File: config.mk
export PLATFORM = asap7
export DESIGN_NAME = mem_port_arbiter_flat
export DESIGN_NICKNAME = d
export VERILOG_FILES = /design/src/rtl/mem_port_arbiter_if.sv /design/src/rtl/mem_port_arbiter.sv /design/src/flat_wrapper.sv
export SDC_FILE = /design/constraint.sdc
export NUM_CORES = 1
export LEC_CHECK = 0
export BUFFER_PORTS_ARGS = -buffer_cell BUFx2_ASAP7_75t_R
export CAP_MARGIN = 20
export CELL_PAD_IN_SITES_DETAIL_PLACEMENT = 2
export CELL_PAD_IN_SITES_GLOBAL_PLACEMENT = 2
export CORE_MARGIN = 0.75
export CORE_UTILIZATION = 34
export CORNER = WC
export CTS_CLUSTER_SIZE = 14
export DETAILED_ROUTE_END_ITERATION = 12
export PLACE_DENSITY_LB_ADDON = 0.15
export SLEW_MARGIN = 25
export SYNTH_ARGS = -nofsm -noshare
export SYNTH_HDL_FRONTEND = slang
export SYNTH_SLANG_ARGS = --single-unit
File: constraint.sdc
# times in ps, capacitances in fF
create_clock -name clk -period 540 [get_ports clk]
set_input_delay 54 -clock clk [delete_from_list [all_inputs] [get_ports clk]]
set_output_delay 54 -clock clk [all_outputs]
set_load 5 [all_outputs]
File: src/rtl/mem_port_arbiter_if.sv
// Bundle of the fetch, data-stage and memory handshake signals around mem_port_arbiter.
// slave is the arbiter's view; master is the view of the stage logic plus memory model.
interface mem_port_arbiter_if #(
    parameter int AW = 32,
    parameter int DW = 32
);
    logic          if_req;
    logic [AW-1:0] if_addr;
    logic [DW-1:0] if_rdata;
    logic          if_ready;

    logic          dm_req;
    logic          dm_we;
    logic [AW-1:0] dm_addr;
    logic [DW-1:0] dm_wdata;
    logic [DW-1:0] dm_rdata;
    logic          dm_ready;

    logic          mem_req;
    logic          mem_we;
    logic [AW-1:0] mem_addr;
    logic [DW-1:0] mem_wdata;
    logic [DW-1:0] mem_rdata;
    logic          mem_ack;

    logic          busy;

    modport slave (
        input  if_req, if_addr, dm_req, dm_we, dm_addr, dm_wdata, mem_rdata, mem_ack,
        output if_rdata, if_ready, dm_rdata, dm_ready,
        output mem_req, mem_we, mem_addr, mem_wdata, busy
    );

    modport master (
        output if_req, if_addr, dm_req, dm_we, dm_addr, dm_wdata, mem_rdata, mem_ack,
        input  if_rdata, if_ready, dm_rdata, dm_ready,
        input  mem_req, mem_we, mem_addr, mem_wdata, busy
    );
endinterface

File: src/rtl/mem_port_arbiter.sv
// Arbitrates the single-port unified memory between instruction fetch and the MEM stage.
// Optional fetch anti-starvation guard enabled by defining MEM_ARB_STARVE_GUARD_EN.
module mem_port_arbiter #(
    parameter int AW = 32,
    parameter int DW = 32
`ifdef MEM_ARB_STARVE_GUARD_EN
    ,
    parameter int STARVE_LIMIT = 4
`endif
) (
    input  logic                clk,
    input  logic                rst,
    mem_port_arbiter_if.slave   bus
);

    typedef enum logic [1:0] {
        IDLE    = 2'd0,
        DM_BUSY = 2'd1,
        IF_BUSY = 2'd2
    } state_t;

    state_t        state_q,     state_d;
    logic          mem_req_q,   mem_req_d;
    logic          mem_we_q,    mem_we_d;
    logic [AW-1:0] mem_addr_q,  mem_addr_d;
    logic [DW-1:0] mem_wdata_q, mem_wdata_d;
    logic          if_ready_q,  if_ready_d;
    logic          dm_ready_q,  dm_ready_d;
    logic [DW-1:0] if_rdata_q,  if_rdata_d;
    logic [DW-1:0] dm_rdata_q,  dm_rdata_d;
    logic          busy_q,      busy_d;

    logic          if_elig_s;
    logic          dm_elig_s;
    logic          if_first_s;

`ifdef MEM_ARB_STARVE_GUARD_EN
    localparam logic [2:0] STARVE_MAX = 3'(STARVE_LIMIT);
    logic [2:0]    starve_q, starve_d;
`endif

    // Arbitration, transaction tracking and completion handling
    always_comb begin
        state_d     = state_q;
        mem_req_d   = mem_req_q;
        mem_we_d    = mem_we_q;
        mem_addr_d  = mem_addr_q;
        mem_wdata_d = mem_wdata_q;
        if_ready_d  = 1'b0;
        dm_ready_d  = 1'b0;
        if_rdata_d  = if_rdata_q;
        dm_rdata_d  = dm_rdata_q;

        // A port in its own ready cycle is still showing the old request.
        dm_elig_s = bus.dm_req & ~dm_ready_q;
        if_elig_s = bus.if_req & ~if_ready_q;

`ifdef MEM_ARB_STARVE_GUARD_EN
        starve_d   = starve_q;
        if_first_s = if_elig_s & (starve_q == STARVE_MAX);
`else
        if_first_s = 1'b0;
`endif

        case (state_q)
            IDLE: begin
                if (dm_elig_s && !if_first_s) begin
                    state_d     = DM_BUSY;
                    mem_req_d   = 1'b1;
                    mem_we_d    = bus.dm_we;
                    mem_addr_d  = bus.dm_addr;
                    mem_wdata_d = bus.dm_wdata;
`ifdef MEM_ARB_STARVE_GUARD_EN
                    if (!bus.if_req) begin
                        starve_d = 3'd0;
                    end else if (starve_q != STARVE_MAX) begin
                        starve_d = starve_q + 3'd1;
                    end else begin
                        starve_d = starve_q;
                    end
`endif
                end else if (if_elig_s) begin
                    state_d     = IF_BUSY;
                    mem_req_d   = 1'b1;
                    mem_we_d    = 1'b0;
                    mem_addr_d  = bus.if_addr;
                    mem_wdata_d = {DW{1'b0}};
`ifdef MEM_ARB_STARVE_GUARD_EN
                    starve_d    = 3'd0;
`endif
                end else begin
                    state_d = IDLE;
                end
            end

            DM_BUSY: begin
                if (bus.mem_ack) begin
                    state_d    = IDLE;
                    mem_req_d  = 1'b0;
                    mem_we_d   = 1'b0;
                    dm_ready_d = 1'b1;
                    if (!mem_we_q) begin
                        dm_rdata_d = bus.mem_rdata;
                    end else begin
                        dm_rdata_d = dm_rdata_q;
                    end
                end else begin
                    state_d = DM_BUSY;
                end
            end

            IF_BUSY: begin
                if (bus.mem_ack) begin
                    state_d    = IDLE;
                    mem_req_d  = 1'b0;
                    mem_we_d   = 1'b0;
                    if_ready_d = 1'b1;
                    if_rdata_d = bus.mem_rdata;
                end else begin
                    state_d = IF_BUSY;
                end
            end

            default: begin
                state_d   = IDLE;
                mem_req_d = 1'b0;
                mem_we_d  = 1'b0;
            end
        endcase

        busy_d = (state_d != IDLE);
    end

    // State and output registers with synchronous reset
    always_ff @(posedge clk) begin
        if (rst) begin
            state_q     <= IDLE;
            mem_req_q   <= 1'b0;
            mem_we_q    <= 1'b0;
            mem_addr_q  <= {AW{1'b0}};
            mem_wdata_q <= {DW{1'b0}};
            if_ready_q  <= 1'b0;
            dm_ready_q  <= 1'b0;
            if_rdata_q  <= {DW{1'b0}};
            dm_rdata_q  <= {DW{1'b0}};
            busy_q      <= 1'b0;
`ifdef MEM_ARB_STARVE_GUARD_EN
            starve_q    <= 3'd0;
`endif
        end else begin
            state_q     <= state_d;
            mem_req_q   <= mem_req_d;
            mem_we_q    <= mem_we_d;
            mem_addr_q  <= mem_addr_d;
            mem_wdata_q <= mem_wdata_d;
            if_ready_q  <= if_ready_d;
            dm_ready_q  <= dm_ready_d;
            if_rdata_q  <= if_rdata_d;
            dm_rdata_q  <= dm_rdata_d;
            busy_q      <= busy_d;
`ifdef MEM_ARB_STARVE_GUARD_EN
            starve_q    <= starve_d;
`endif
        end
    end

    assign bus.mem_req   = mem_req_q;
    assign bus.mem_we    = mem_we_q;
    assign bus.mem_addr  = mem_addr_q;
    assign bus.mem_wdata = mem_wdata_q;
    assign bus.if_ready  = if_ready_q;
    assign bus.dm_ready  = dm_ready_q;
    assign bus.if_rdata  = if_rdata_q;
    assign bus.dm_rdata  = dm_rdata_q;
    assign bus.busy      = busy_q;

endmodule

File: src/flat_wrapper.sv
// flat-port wrapper written by rule: the top's interface ports become plain ports
module mem_port_arbiter_flat 
#(
    parameter int AW = 32,
    parameter int DW = 32

)
  (clk, rst, bus_if_req, bus_if_addr, bus_dm_req, bus_dm_we, bus_dm_addr, bus_dm_wdata, bus_mem_rdata, bus_mem_ack, bus_if_rdata, bus_if_ready, bus_dm_rdata, bus_dm_ready, bus_mem_req, bus_mem_we, bus_mem_addr, bus_mem_wdata, bus_busy);
  mem_port_arbiter_if #(.AW(AW), .DW(DW)) bus_i ();
  input  logic clk;
  input  logic rst;
  input wire logic [$bits(bus_i.if_req)-1:0] bus_if_req;
  input wire logic [$bits(bus_i.if_addr)-1:0] bus_if_addr;
  input wire logic [$bits(bus_i.dm_req)-1:0] bus_dm_req;
  input wire logic [$bits(bus_i.dm_we)-1:0] bus_dm_we;
  input wire logic [$bits(bus_i.dm_addr)-1:0] bus_dm_addr;
  input wire logic [$bits(bus_i.dm_wdata)-1:0] bus_dm_wdata;
  input wire logic [$bits(bus_i.mem_rdata)-1:0] bus_mem_rdata;
  input wire logic [$bits(bus_i.mem_ack)-1:0] bus_mem_ack;
  output wire logic [$bits(bus_i.if_rdata)-1:0] bus_if_rdata;
  output wire logic [$bits(bus_i.if_ready)-1:0] bus_if_ready;
  output wire logic [$bits(bus_i.dm_rdata)-1:0] bus_dm_rdata;
  output wire logic [$bits(bus_i.dm_ready)-1:0] bus_dm_ready;
  output wire logic [$bits(bus_i.mem_req)-1:0] bus_mem_req;
  output wire logic [$bits(bus_i.mem_we)-1:0] bus_mem_we;
  output wire logic [$bits(bus_i.mem_addr)-1:0] bus_mem_addr;
  output wire logic [$bits(bus_i.mem_wdata)-1:0] bus_mem_wdata;
  output wire logic [$bits(bus_i.busy)-1:0] bus_busy;
  assign bus_i.if_req = bus_if_req;
  assign bus_i.if_addr = bus_if_addr;
  assign bus_i.dm_req = bus_dm_req;
  assign bus_i.dm_we = bus_dm_we;
  assign bus_i.dm_addr = bus_dm_addr;
  assign bus_i.dm_wdata = bus_dm_wdata;
  assign bus_i.mem_rdata = bus_mem_rdata;
  assign bus_i.mem_ack = bus_mem_ack;
  assign bus_if_rdata = bus_i.if_rdata;
  assign bus_if_ready = bus_i.if_ready;
  assign bus_dm_rdata = bus_i.dm_rdata;
  assign bus_dm_ready = bus_i.dm_ready;
  assign bus_mem_req = bus_i.mem_req;
  assign bus_mem_we = bus_i.mem_we;
  assign bus_mem_addr = bus_i.mem_addr;
  assign bus_mem_wdata = bus_i.mem_wdata;
  assign bus_busy = bus_i.busy;
  mem_port_arbiter #(.AW(AW), .DW(DW)) u_core (.clk(clk), .rst(rst), .bus(bus_i));
endmodule
==> results.txt, run 1 <==
Port-buffer cells -> 266
Worst slew pin tran -> 205 ps
Final Hold Fails -> 0
Inserted Clock Buffers -> 17
Post-Syn Instances -> 791
Post-Route Setup TNS -> 0 ps
Share of cells above drive strength 1 -> 41.7%
Mapped cell area -> 98.0 µm²
First-pass GRT wire length -> 4390 µm
Crit. End Element -> output port
Vias per inst -> 6.70
Relative slew slack -> 35.8%
CP startpoint -> u_core.bus.dm_ready$_SDFF_PP0_
Critical path arrival -> 416 ps
Startpoint type of the worst setup path -> register
DR WL M3 -> 1330 µm
# clock sinks -> 135
R2r worst-path depth -> 4
Minimum clock period -> 470 ps
Post-route insts no fill -> 1,209
Hold endpoint -> u_core.bus.if_rdata[27]$_SDFFE_PP0P_
Placed cells -> 1,091
Starting Density -> 34.5%
Slack of the worst reg-to-reg path -> 119 ps
Crit path buf inv count -> 3
Post-layout util -> 44.6%
CTS Buffer Depth -> 2
Pwr dens -> 5400 mW/mm²
Clk pin slew, worst setup/hold paths -> 25 ps
Crit Path Max Fanout -> 33
DRC Markers -> 0
Clk Latency, worst-skew pair -> 122 ps
Hold_ws -> 6.19 ps
Post-route setup slack -> 69.6 ps
Synthesized net count -> 925
Setup bufs post-CTS -> 0
CP max stage delay -> 103 ps
Avg Cell Area, Syn -> 0.124 µm²
Run status -> complete, no violations
Final period utilization -> 87.1%
Wirelength, routed -> 2830 µm
CP most frequent cell -> BUFx2
CP delay by family, top -> buffers and inverters
Reg2Reg Launch Point -> u_core.state_q[0]$_SDFF_PP0_
Layout Skew -> 7.19 ps
Pin count of the biggest net entering global routing -> 67
Area Overhead vs Synth -> 29.1%
Pre-antenna DRT Iters -> 3
Antenna Nets Post-Route -> 0
Drt wl/cell -> 2.34 µm
Leakage -> 1580 nW
Row cnt -> 62
Netlist cell types -> 25
Routed wl M4 -> 232 µm
CTS tree -> done
Worst IR drop on VDD -> 1.69 mV
Hold Path Class -> in -> reg
Diodes inserted -> 0
Main flop type after synthesis -> DFFHQNx1
Synth Register Bits -> 135
Hold path start -> bus_mem_rdata[27]
Die ar. -> 342 µm²
Routability Congestion -> 0.537
Hold Path Cell Cnt -> 4
Max Clk Rate -> 2130 MHz
Number of global-route vias before repair -> 8,249
RSZ-0062 raised after global routing -> no
WP data required -> 486 ps
Final slew viol count -> 0
DR vias -> 8,106
Num ports -> 267
Placed cell areas -> 114 µm²
Final Power -> 0.684 mW
# nets final -> 1,206
Wl on M2 -> 1140 µm
Critical path, cell by cell -> BUFx2, INVx1, BUFx2
Ys Warns -> 1
Setup slack at placement -> 126 ps
CORE AREA -> 284 µm²
Chip width -> 18.5 µm
DP HPWL -> 1840 µm
Sequential share of the synthesized area -> 40.2%
Number of DRC markers in iteration 0 -> 191
Worst r2r dst -> u_core.bus.dm_rdata[18]$_SDFFE_PP0P_
Gr usage total -> 10.1%
Asr flop ratio synth -> 0%
# setup viols final -> 0
Slowest-stage cell, CP -> BUFx2
Kind of critical path -> reg -> out
CTS root buffer -> BUFx4
H-tree Lvls -> 4
Post-route cell area -> 127 µm²
Congestion Overflow GR -> 0
MaxCap Viol Count -> 0
Die Y -> 18.5 µm
[worst reg2reg max path: cells and delay by family (launching register included)]
kind | cells | stage delay [ps]
buf+inv | 2 | 168
compound gates | 1 | 36
simple gates | 1 | 78
flops | 1 | 110
[metal layers]
| metal | share of wire [%] | up-vias | GRT usage, % |
|---|---|---|---|
| M7 | 0 | - | 0 |
| M6 | 0 | 0 | 0 |
| M5 | 4.6 | 0 | 3.40 |
| M4 | 8.2 | 157 | 3.66 |
| M3 | 47 | 468 | 20.0 |
| M2 | 40 | 4280 | 22.4 |
| M1 | - | 3201 | - |
[synthesized netlist by cell type, types with 20 or more instances]
library cell | instances | area share (%)
INVx1 | 169 | 7.5
BUFx3 | 20 | 1.8
AND4x1 | 35 | 3.6
AND3x1 | 34 | 3.0
NAND2x1 | 34 | 3.0
AOI211x1 | 64 | 11
AO21x1 | 96 | 8.6
DFFHQNx1 | 135 | 40
AOI21x1 | 33 | 3.9
AND5x1 | 32 | 3.8
BUFx2 | 86 | 6.4
OA211x2 | 33 | 3.9
[power breakdown]
group	leakage [nW]	internal (mW)	switching [mW]
registers	363	0.259	0.00799
clock network	115	0.154	0.104
logic	1100	0.0648	0.0924
total	1580	0.477	0.205
[kinds of logic (layout without fill, tap and decap cells)]
group / count (synthesis) / in the layout / share of synthesized area [%]
AOI/OAI and AO/OA: 230 / 230 / 28.5
DFF: 135 / 135 / 40.2
and+or+nand+nor: 144 / 144 / 14.4
adders and majority gates: 1 / 1 / 0.134
buffers and inverters: 280 / 574 / 16.7
xor gates and xnor gates: 1 / 1 / 0.164
[sequential cells by signal, indices dropped and copies added, names as in the netlist]
register              cells
u_core.bus.if_ready       1
u_core.bus.if_rdata      32
u_core.bus.busy           1
u_core.bus.dm_ready       1
u_core.bus.dm_rdata      32
u_core.bus.mem_we         1
u_core.state_q            2
u_core.bus.mem_req        1
u_core.bus.mem_addr      32
u_core.bus.mem_wdata     32
[how the worst max path moves through the flow]
stage	to	cells after the start
after global routing	bus_dm_ready	3
after global placement	u_core.bus.dm_rdata[27]$_SDFFE_PP0P_	4
final	bus_dm_ready	3
after floorplan	u_core.bus.dm_rdata[2]$_SDFFE_PP0P_	4
after detailed placement	u_core.bus.dm_rdata[29]$_SDFFE_PP0P_	4
after CTS	bus_dm_ready	3
[final cells by class]
cell class,instances,area (µm²)
fillers,1948,157
multi-input cells,376,42.3
flip-flops and latches,135,39.4
repair buffers,373,27.7
inverters,169,7.44
clock buffers,23,4.80
well taps,124,3.62
clock inverters,9,1.31
[what timing repair did]
item / in CTS / in global routing
hold buffers: 83 / 1
gates resized for setup: 0 / 0
hold endpoints to repair: 34 / 1
[cells in the final DEF (no fill, tap or decap)]
master	instances
AND4x1	35
AND5x1	32
BUFx10	19
OR4x1	1
MAJx2	1
AO32x1	1
CKINVDCx5p33	2
OR3x1	1
DFFHQNx2	3
INVx3	3
AO31x2	1
XOR2x2	1
NAND2x2	1
NOR2x1	4
OA211x2	33
AOI211x1	64
BUFx4	1
BUFx5	4
NAND2x1	34
INVx2	3
INVx1	166
AND2x2	2
INVx5	1
AO21x1	96
BUFx12	1
BUFx3	5
OA21x2	1
DFFHQNx1	132
BUFx24	2
AOI21x1	33
BUFx2	364
AND3x1	34
INVx6	3
AO22x2	1
No activity file was read; power rests on OpenSTA's default activity.
==> run 2, diff against run 1 <==
--- a/config.mk
+++ b/config.mk
@@ -12,6 +12,7 @@
 export CORE_MARGIN = 0.75
 export CORE_UTILIZATION = 34
 export CORNER = WC
+export CTS_BUF_LIST = BUFx4_ASAP7_75t_R
 export CTS_CLUSTER_SIZE = 14
 export DETAILED_ROUTE_END_ITERATION = 12
 export PLACE_DENSITY_LB_ADDON = 0.15
==> constraint.sdc (replaced) <==
# times in ps, capacitances in fF
create_clock -name clk -period 611 [get_ports clk]
set_input_delay 61.1 -clock clk [delete_from_list [all_inputs] [get_ports clk]]
set_output_delay 61.1 -clock clk [all_outputs]
set_load 5 [all_outputs]
==> run 2 against run 1 <==
First-iteration DRC count fell by 36%. Critical path depth increased by 1. Clock-buffer cell count decreased by 6. Utilization decreased by 1.2 points. Total power down 25%. Via count decreased by 2.7%. Combinational power shrank 13%. Setup slack improved by 86 ps. Flip-flop and latch count unchanged. Design area is 2.7% lower. Critical endpoint is now u_core.bus.mem_req$_SDFFE_PP0P_. Largest cell class unchanged.
==> results.txt, run 2 (synthesis results as in run 1) <==
CTS Buffer Depth -> 2
Number of global-route vias before repair -> 7,948
Drt wl/cell -> 2.34 µm
Busiest grt layer -> M2
Commonest cells after routing, fill and taps aside -> BUFx2, INVx1, DFFHQNx1, AO21x1, AOI211x1
Port-buffer cells -> 266
Inserted Clock Buffers -> 17
MaxCap Viol Count -> 0
RSZ-0062 raised after global routing -> no
Pre-antenna DRT Iters -> 4
Crit. End Element -> register
CP max stage delay -> 128 ps
Die Y -> 18.5 µm
Slack of the worst reg-to-reg path -> 155 ps
CP endpoint -> u_core.bus.mem_req$_SDFFE_PP0P_
Wirelength, routed -> 2760 µm
DRC Markers -> 0
Max Clk Rate -> 2190 MHz
Slowest-stage cell, CP -> DFFHQNx2
CP startpoint -> u_core.state_q[0]$_SDFF_PP0_
Post-Route Setup TNS -> 0 ps
Number of DRC markers in iteration 0 -> 123
# setup viols final -> 0
Vias per inst -> 6.69
M3 Use GR -> 19.0%
Congestion Overflow GR -> 0
Routability Congestion -> 0.535
WP data required -> 701 ps
Minimum clock period -> 456 ps
Starting Density -> 34.5%
Setup bufs post-CTS -> 0
R2r worst-path depth -> 4
Area Overhead vs Synth -> 25.6%
Critical path arrival -> 545 ps
Run status -> complete, no violations
Final Power -> 0.513 mW
H-tree Lvls -> 4
First-pass GRT wire length -> 4210 µm
Final slew viol count -> 0
Final period utilization -> 74.6%
Pwr dens -> 4170 mW/mm²
Critical path, cell by cell -> AND2x2, BUFx3, AND3x1, AO31x2
Worst r2r dst -> u_core.bus.mem_req$_SDFFE_PP0P_
Register area -> 39.4 µm²
GR Util M2 -> 21.9%
Reg2Reg Launch Point -> u_core.state_q[0]$_SDFF_PP0_
Share of cells above drive strength 1 -> 40.0%
Most common cell after layout, fill and taps aside -> BUFx2
Kind of critical path -> reg -> reg
Row cnt -> 62
Grt M4 use -> 4.02%
CORE AREA -> 284 µm²
CTS tree -> done
Startpoint type of the worst setup path -> register
Crit Path Max Fanout -> 53
Chip width -> 18.5 µm
Die ar. -> 342 µm²
Pin count of the biggest net entering global routing -> 67
DP HPWL -> 1840 µm
Final Hold Fails -> 0
Gr usage total -> 9.70%
CTS root buffer -> BUFx4
Clk Latency, worst-skew pair -> 112 ps
Antenna Nets Post-Route -> 0
Hold Path Class -> in -> reg
# clock sinks -> 135
Diodes inserted -> 0
Relative slew slack -> 33.2%
Worst slew pin tran -> 214 ps
DR vias -> 7,887
Multi-input logic area -> 42.3 µm²
Layout Skew -> 8.72 ps
Num ports -> 267
# nets final -> 1,176
Worst IR drop on VDD -> 1.13 mV
Leakage -> 1490 nW
Clk pin slew, worst setup/hold paths -> 40 ps
Fillcell total -> 1,888
run 2: cell count changes in the layout (fill, tap and decap cells not counted):
| cell | previous run | this run |
|---|---|---|
| BUFx24 | 2 | 0 |
| BUFx4 | 1 | 17 |
| INVx3 | 3 | 2 |
| CKINVDCx6p67 | 0 | 1 |
| CKINVDCx5p33 | 2 | 3 |
| BUFx10 | 19 | 0 |
| INVx5 | 1 | 3 |
| BUFx12f | 0 | 5 |
| INVx2 | 3 | 5 |
| BUFx3 | 5 | 8 |
| BUFx5 | 4 | 2 |
| INVx4 | 0 | 1 |
| BUFx2 | 364 | 327 |
run 2: cell type report:
| cell class | instances | area share (%) |
|---|---|---|
| timing repair buffer | 343 | 21.4 |
| tap | 124 | 2.94 |
| clock inverter | 15 | 1.88 |
| clock buffer | 17 | 1.41 |
| sequential | 135 | 32.0 |
| multi-input combinational | 376 | 34.4 |
| inverter | 169 | 6.04 |
run 2: worst max-delay path, delay by kind of cell (launching register included):
family	cells	cell delay, ps
buffers and inverters	1	114
AOI/OAI and AO/OA	1	36
and+or+nand+nor	2	141
DFF	1	128
run 2: layer usage:
metal / vias up / routed length (µm) / part of all wire (%)
M7: - / 0 / 0
M6: 0 / 0 / 0
M5: 2 / 106 / 3.8
M4: 153 / 198 / 7.2
M3: 415 / 1300 / 47
M2: 4176 / 1160 / 42
M1: 3141 / - / -
run 2: worst min-delay path by stage:
stage,startpoint,endpoint,cells past startpoint
CTS,bus_dm_we,u_core.bus.mem_we$_SDFFE_PP0P_,3
detailed placement,u_core.bus.if_rdata[6]$_SDFFE_PP0P_,u_core.bus.if_rdata[6]$_SDFFE_PP0P_,1
finish,rst,u_core.bus.mem_wdata[3]$_SDFFE_PP0P_,2
floorplan,bus_dm_wdata[0],u_core.bus.mem_wdata[0]$_SDFFE_PP0P_,2
global route,rst,u_core.bus.mem_wdata[3]$_SDFFE_PP0P_,2
global placement,u_core.bus.if_rdata[7]$_SDFFE_PP0P_,u_core.bus.if_rdata[7]$_SDFFE_PP0P_,1
run 2: through the flow:
step / hold slack (ps) / cells / cell area (µm²) / util, % / setup WS (ps)
4_1_cts: 0.0309 / 1157 / 121 / 42.6 / 154
3_3_place_gp: 85.6 / 1088 / 114 / 40.0 / 160
6_report: 5.88 / 1179 / 123 / 43.4 / 155
2_1_floorplan: 74.6 / 791 / 98.0 / - / 258
3_5_place_dp: 85.3 / 1090 / 114 / 40.2 / 161
5_1_grt: -0.882 / 1179 / 123 / 43.4 / 137
run 2: timing repair:
item | 4_1_cts | 5_1_grt
gates resized for setup | 0 | 0
hold buffers | 35 | 18
hold endpoints to repair | 32 | 18
run 2: power by group:
part / internal [mW] / switching, mW
registers: 0.227 / 0.00753
clock network: 0.0512 / 0.0898
logic: 0.0564 / 0.0803
total: 0.334 / 0.178
==> run 3, diff against run 2 <==
--- a/config.mk
+++ b/config.mk
@@ -5,12 +5,13 @@
 export SDC_FILE = /design/constraint.sdc
 export NUM_CORES = 1
 export LEC_CHECK = 0
+export ABC_AREA = 1
 export BUFFER_PORTS_ARGS = -buffer_cell BUFx2_ASAP7_75t_R
 export CAP_MARGIN = 20
 export CELL_PAD_IN_SITES_DETAIL_PLACEMENT = 2
 export CELL_PAD_IN_SITES_GLOBAL_PLACEMENT = 2
 export CORE_MARGIN = 0.75
-export CORE_UTILIZATION = 34
+export CORE_UTILIZATION = 31
 export CORNER = WC
 export CTS_BUF_LIST = BUFx4_ASAP7_75t_R
 export CTS_CLUSTER_SIZE = 14
==> constraint.sdc (replaced) <==
# times in ps, capacitances in fF
create_clock -name clk -period 450 [get_ports clk]
set_input_delay 45 -clock clk [delete_from_list [all_inputs] [get_ports clk]]
set_output_delay 45 -clock clk [all_outputs]
set_load 5 [all_outputs]
==> run 3 against run 2 <==
Utilization is essentially flat. Clock power is 38% higher. Routed wire length down 14%. Final cell count increased by 10%. Total power grew 39%. Design area rose by 2.5%. Sequential share of layout area decreased by 0.81 points. First-iteration DRC count down 30%. Critical path type unchanged. Largest cell class is now flip-flops and latches.
==> results.txt, run 3 <==
Run status -> complete, no violations
Asr flop ratio synth -> 0%
Top cells by area, synth -> DFFHQNx1, AOI21x1, OA21x2
Starting Density -> 31.3%
RSZ-0062 raised after global routing -> no
Diodes inserted -> 0
Avg Cell Area, Syn -> 0.119 µm²
DP HPWL -> 1690 µm
Post-Syn Instances -> 764
# clock sinks -> 135
Kind of critical path -> reg -> reg
Clk pin slew, worst setup/hold paths -> 45 ps
Post-Route Setup TNS -> 0 ps
Area Overhead vs Synth -> 38.6%
Drt wl/cell -> 1.84 µm
Most common cell in the synthesized netlist -> INVx1
Max Clk Rate -> 2420 MHz
Ys Warns -> 1
First-pass GRT wire length -> 3760 µm
Mapped cell area -> 91.1 µm²
Sequential Power Share -> 44.5%
Commonest cells after routing, fill and taps aside -> BUFx2, INVx1, DFFHQNx1, AOI21x1, OA21x2
Critical path arrival -> 499 ps
Combinational power share -> 28.1%
Startpoint type of the worst setup path -> register
Synth Register Bits -> 135
# nets final -> 1,293
Worst slew pin tran -> 194 ps
Sw frac -> 34.5%
Post-layout util -> 43.3%
# resized after CTS -> 0
Placed cells -> 1,125
Number of global-route vias before repair -> 7,803
Pin count of the biggest net entering global routing -> 65
Congestion Overflow GR -> 0
Share of cells above drive strength 1 -> 50.3%
Post-route insts no fill -> 1,298
Row cnt -> 63
CTS Buffer Depth -> 2
Worst IR drop on VDD -> 1.41 mV
Final period utilization -> 91.8%
CTS root buffer -> BUFx4
Synth top area share -> 43.2%
Pre-antenna DRT Iters -> 4
Inserted Clock Buffers -> 17
Port-buffer cells -> 266
Die Y -> 18.6 µm
Antenna Nets Post-Route -> 0
Routability Congestion -> 0.552
Clk pwr share -> 27.4%
Leakage -> 1580 nW
Int Power -> 0.465 mW
H-tree Lvls -> 4
MaxCap Viol Count -> 0
Setup bufs post-CTS -> 0
Vias per inst -> 5.73
Most common cell after layout, fill and taps aside -> BUFx2
CTS tree -> done
Layout Skew -> 7.36 ps
Pwr dens -> 5640 mW/mm²
Wirelength, routed -> 2390 µm
Main flop type after synthesis -> DFFHQNx1
CORE AREA -> 291 µm²
Final Hold Fails -> 0
DR vias -> 7,441
DRC Markers -> 0
Die ar. -> 347 µm²
WP data required -> 536 ps
Netlist cell types -> 18
Hold_buf cts -> 139
Clk Latency, worst-skew pair -> 110 ps
Number of DRC markers in iteration 0 -> 86
Crit. End Element -> register
Relative slew slack -> 39.5%
Net Switching -> 0.246 mW
Chip width -> 18.6 µm
Synthesized net count -> 898
Commonest cells post-synth -> INVx1, DFFHQNx1, AOI21x1
Area leader, netlist -> DFFHQNx1
# setup viols final -> 0
Gr usage total -> 8.47%
Final slew viol count -> 0
Hold Path Class -> in -> reg
Sequential share of the synthesized area -> 43.2%
Num ports -> 267
Minimum clock period -> 413 ps
Crit Path Max Fanout -> 26
run 3: changes by cell type in the layout (fill, tap and decap cells not counted), moves of 36 or more:
cell and change:
AOI211x1 -64, AOI21x1 +68, INVx1 +36, OA21x2 +95, BUFx2 +83, AO21x1 -64
run 3: power by group through the flow:
stage / sequential (mW) / combinational (mW) / clock (mW)
2_1_floorplan: 0.328 / 0.135 / 0
3_3_place_gp: 0.329 / 0.183 / 0
3_5_place_dp: 0.329 / 0.183 / 0
4_1_cts: 0.317 / 0.202 / 0.200
5_1_grt: 0.318 / 0.211 / 0.209
6_report: 0.317 / 0.200 / 0.195
run 3: worst max-delay path, stage by stage, from the launching register on:
cell,delay [ps]
DFFHQNx1,111
INVx1,27
NAND2x1,35
NOR2x1,62
BUFx6f,59
AO21x1,41
BUFx2,31
AOI21x1,17
run 3: through the flow:
stage / hold slack, ps / setup slack (ps) / instance area (µm²) / power, mW
final: 8.58 / 37.1 / 126 / 0.712
after global routing: 0.407 / 18.0 / 126 / 0.738
after CTS: 2.16 / 38.4 / 126 / 0.719
after detailed placement: 78.5 / 66.9 / 112 / 0.512
after global placement: 78.1 / 72.3 / 112 / 0.511
after floorplan: 50.9 / 109 / 91.1 / 0.463
run 3: per-layer routing:
layer / up-vias / share of wire, % / wire, µm / GRT usage, %
M7: - / 0 / 0 / 0
M6: 0 / 0 / 0 / 0
M5: 0 / 4.4 / 105 / 2.71
M4: 142 / 8.3 / 199 / 3.64
M3: 360 / 45 / 1070 / 16.3
M2: 3828 / 43 / 1020 / 19.0
M1: 3111 / - / - / -
run 3: final cells by class:
class | count | area [µm²]
fill | 2073 | 165
clock buffer | 18 | 1.84
clock inverter | 14 | 2.08
timing repair buffer | 423 | 31.6
multi-input combinational | 378 | 38.7
sequential | 135 | 39.4
inverter | 204 | 8.98
tap | 126 | 3.67
run 3: kinds of logic (layout without fill, tap and decap cells):
kind of cell    Yosys count  after routing  share of synthesized area (%)
simple gates            113            113                           11.1
compound gates          265            265                           31.4
flops                   135            135                           43.2
buf+inv                 251            659                           14.3
run 3: worst paths after layout:
check | startpoint | endpoint | slack, ps | cells past startpoint
worst max-delay path | u_core.state_q[1]$_SDFF_PP0_ | u_core.bus.if_rdata[7]$_SDFFE_PP0P_ | 37 | 7
worst max register to register | u_core.state_q[1]$_SDFF_PP0_ | u_core.bus.if_rdata[7]$_SDFFE_PP0P_ | 37 | 7
worst min-delay path | bus_mem_rdata[28] | u_core.bus.dm_rdata[28]$_SDFFE_PP0P_ | 9 | 5
worst min register to register | u_core.bus.if_rdata[2]$_SDFFE_PP0P_ | u_core.bus.if_rdata[2]$_SDFFE_PP0P_ | 77 | 1
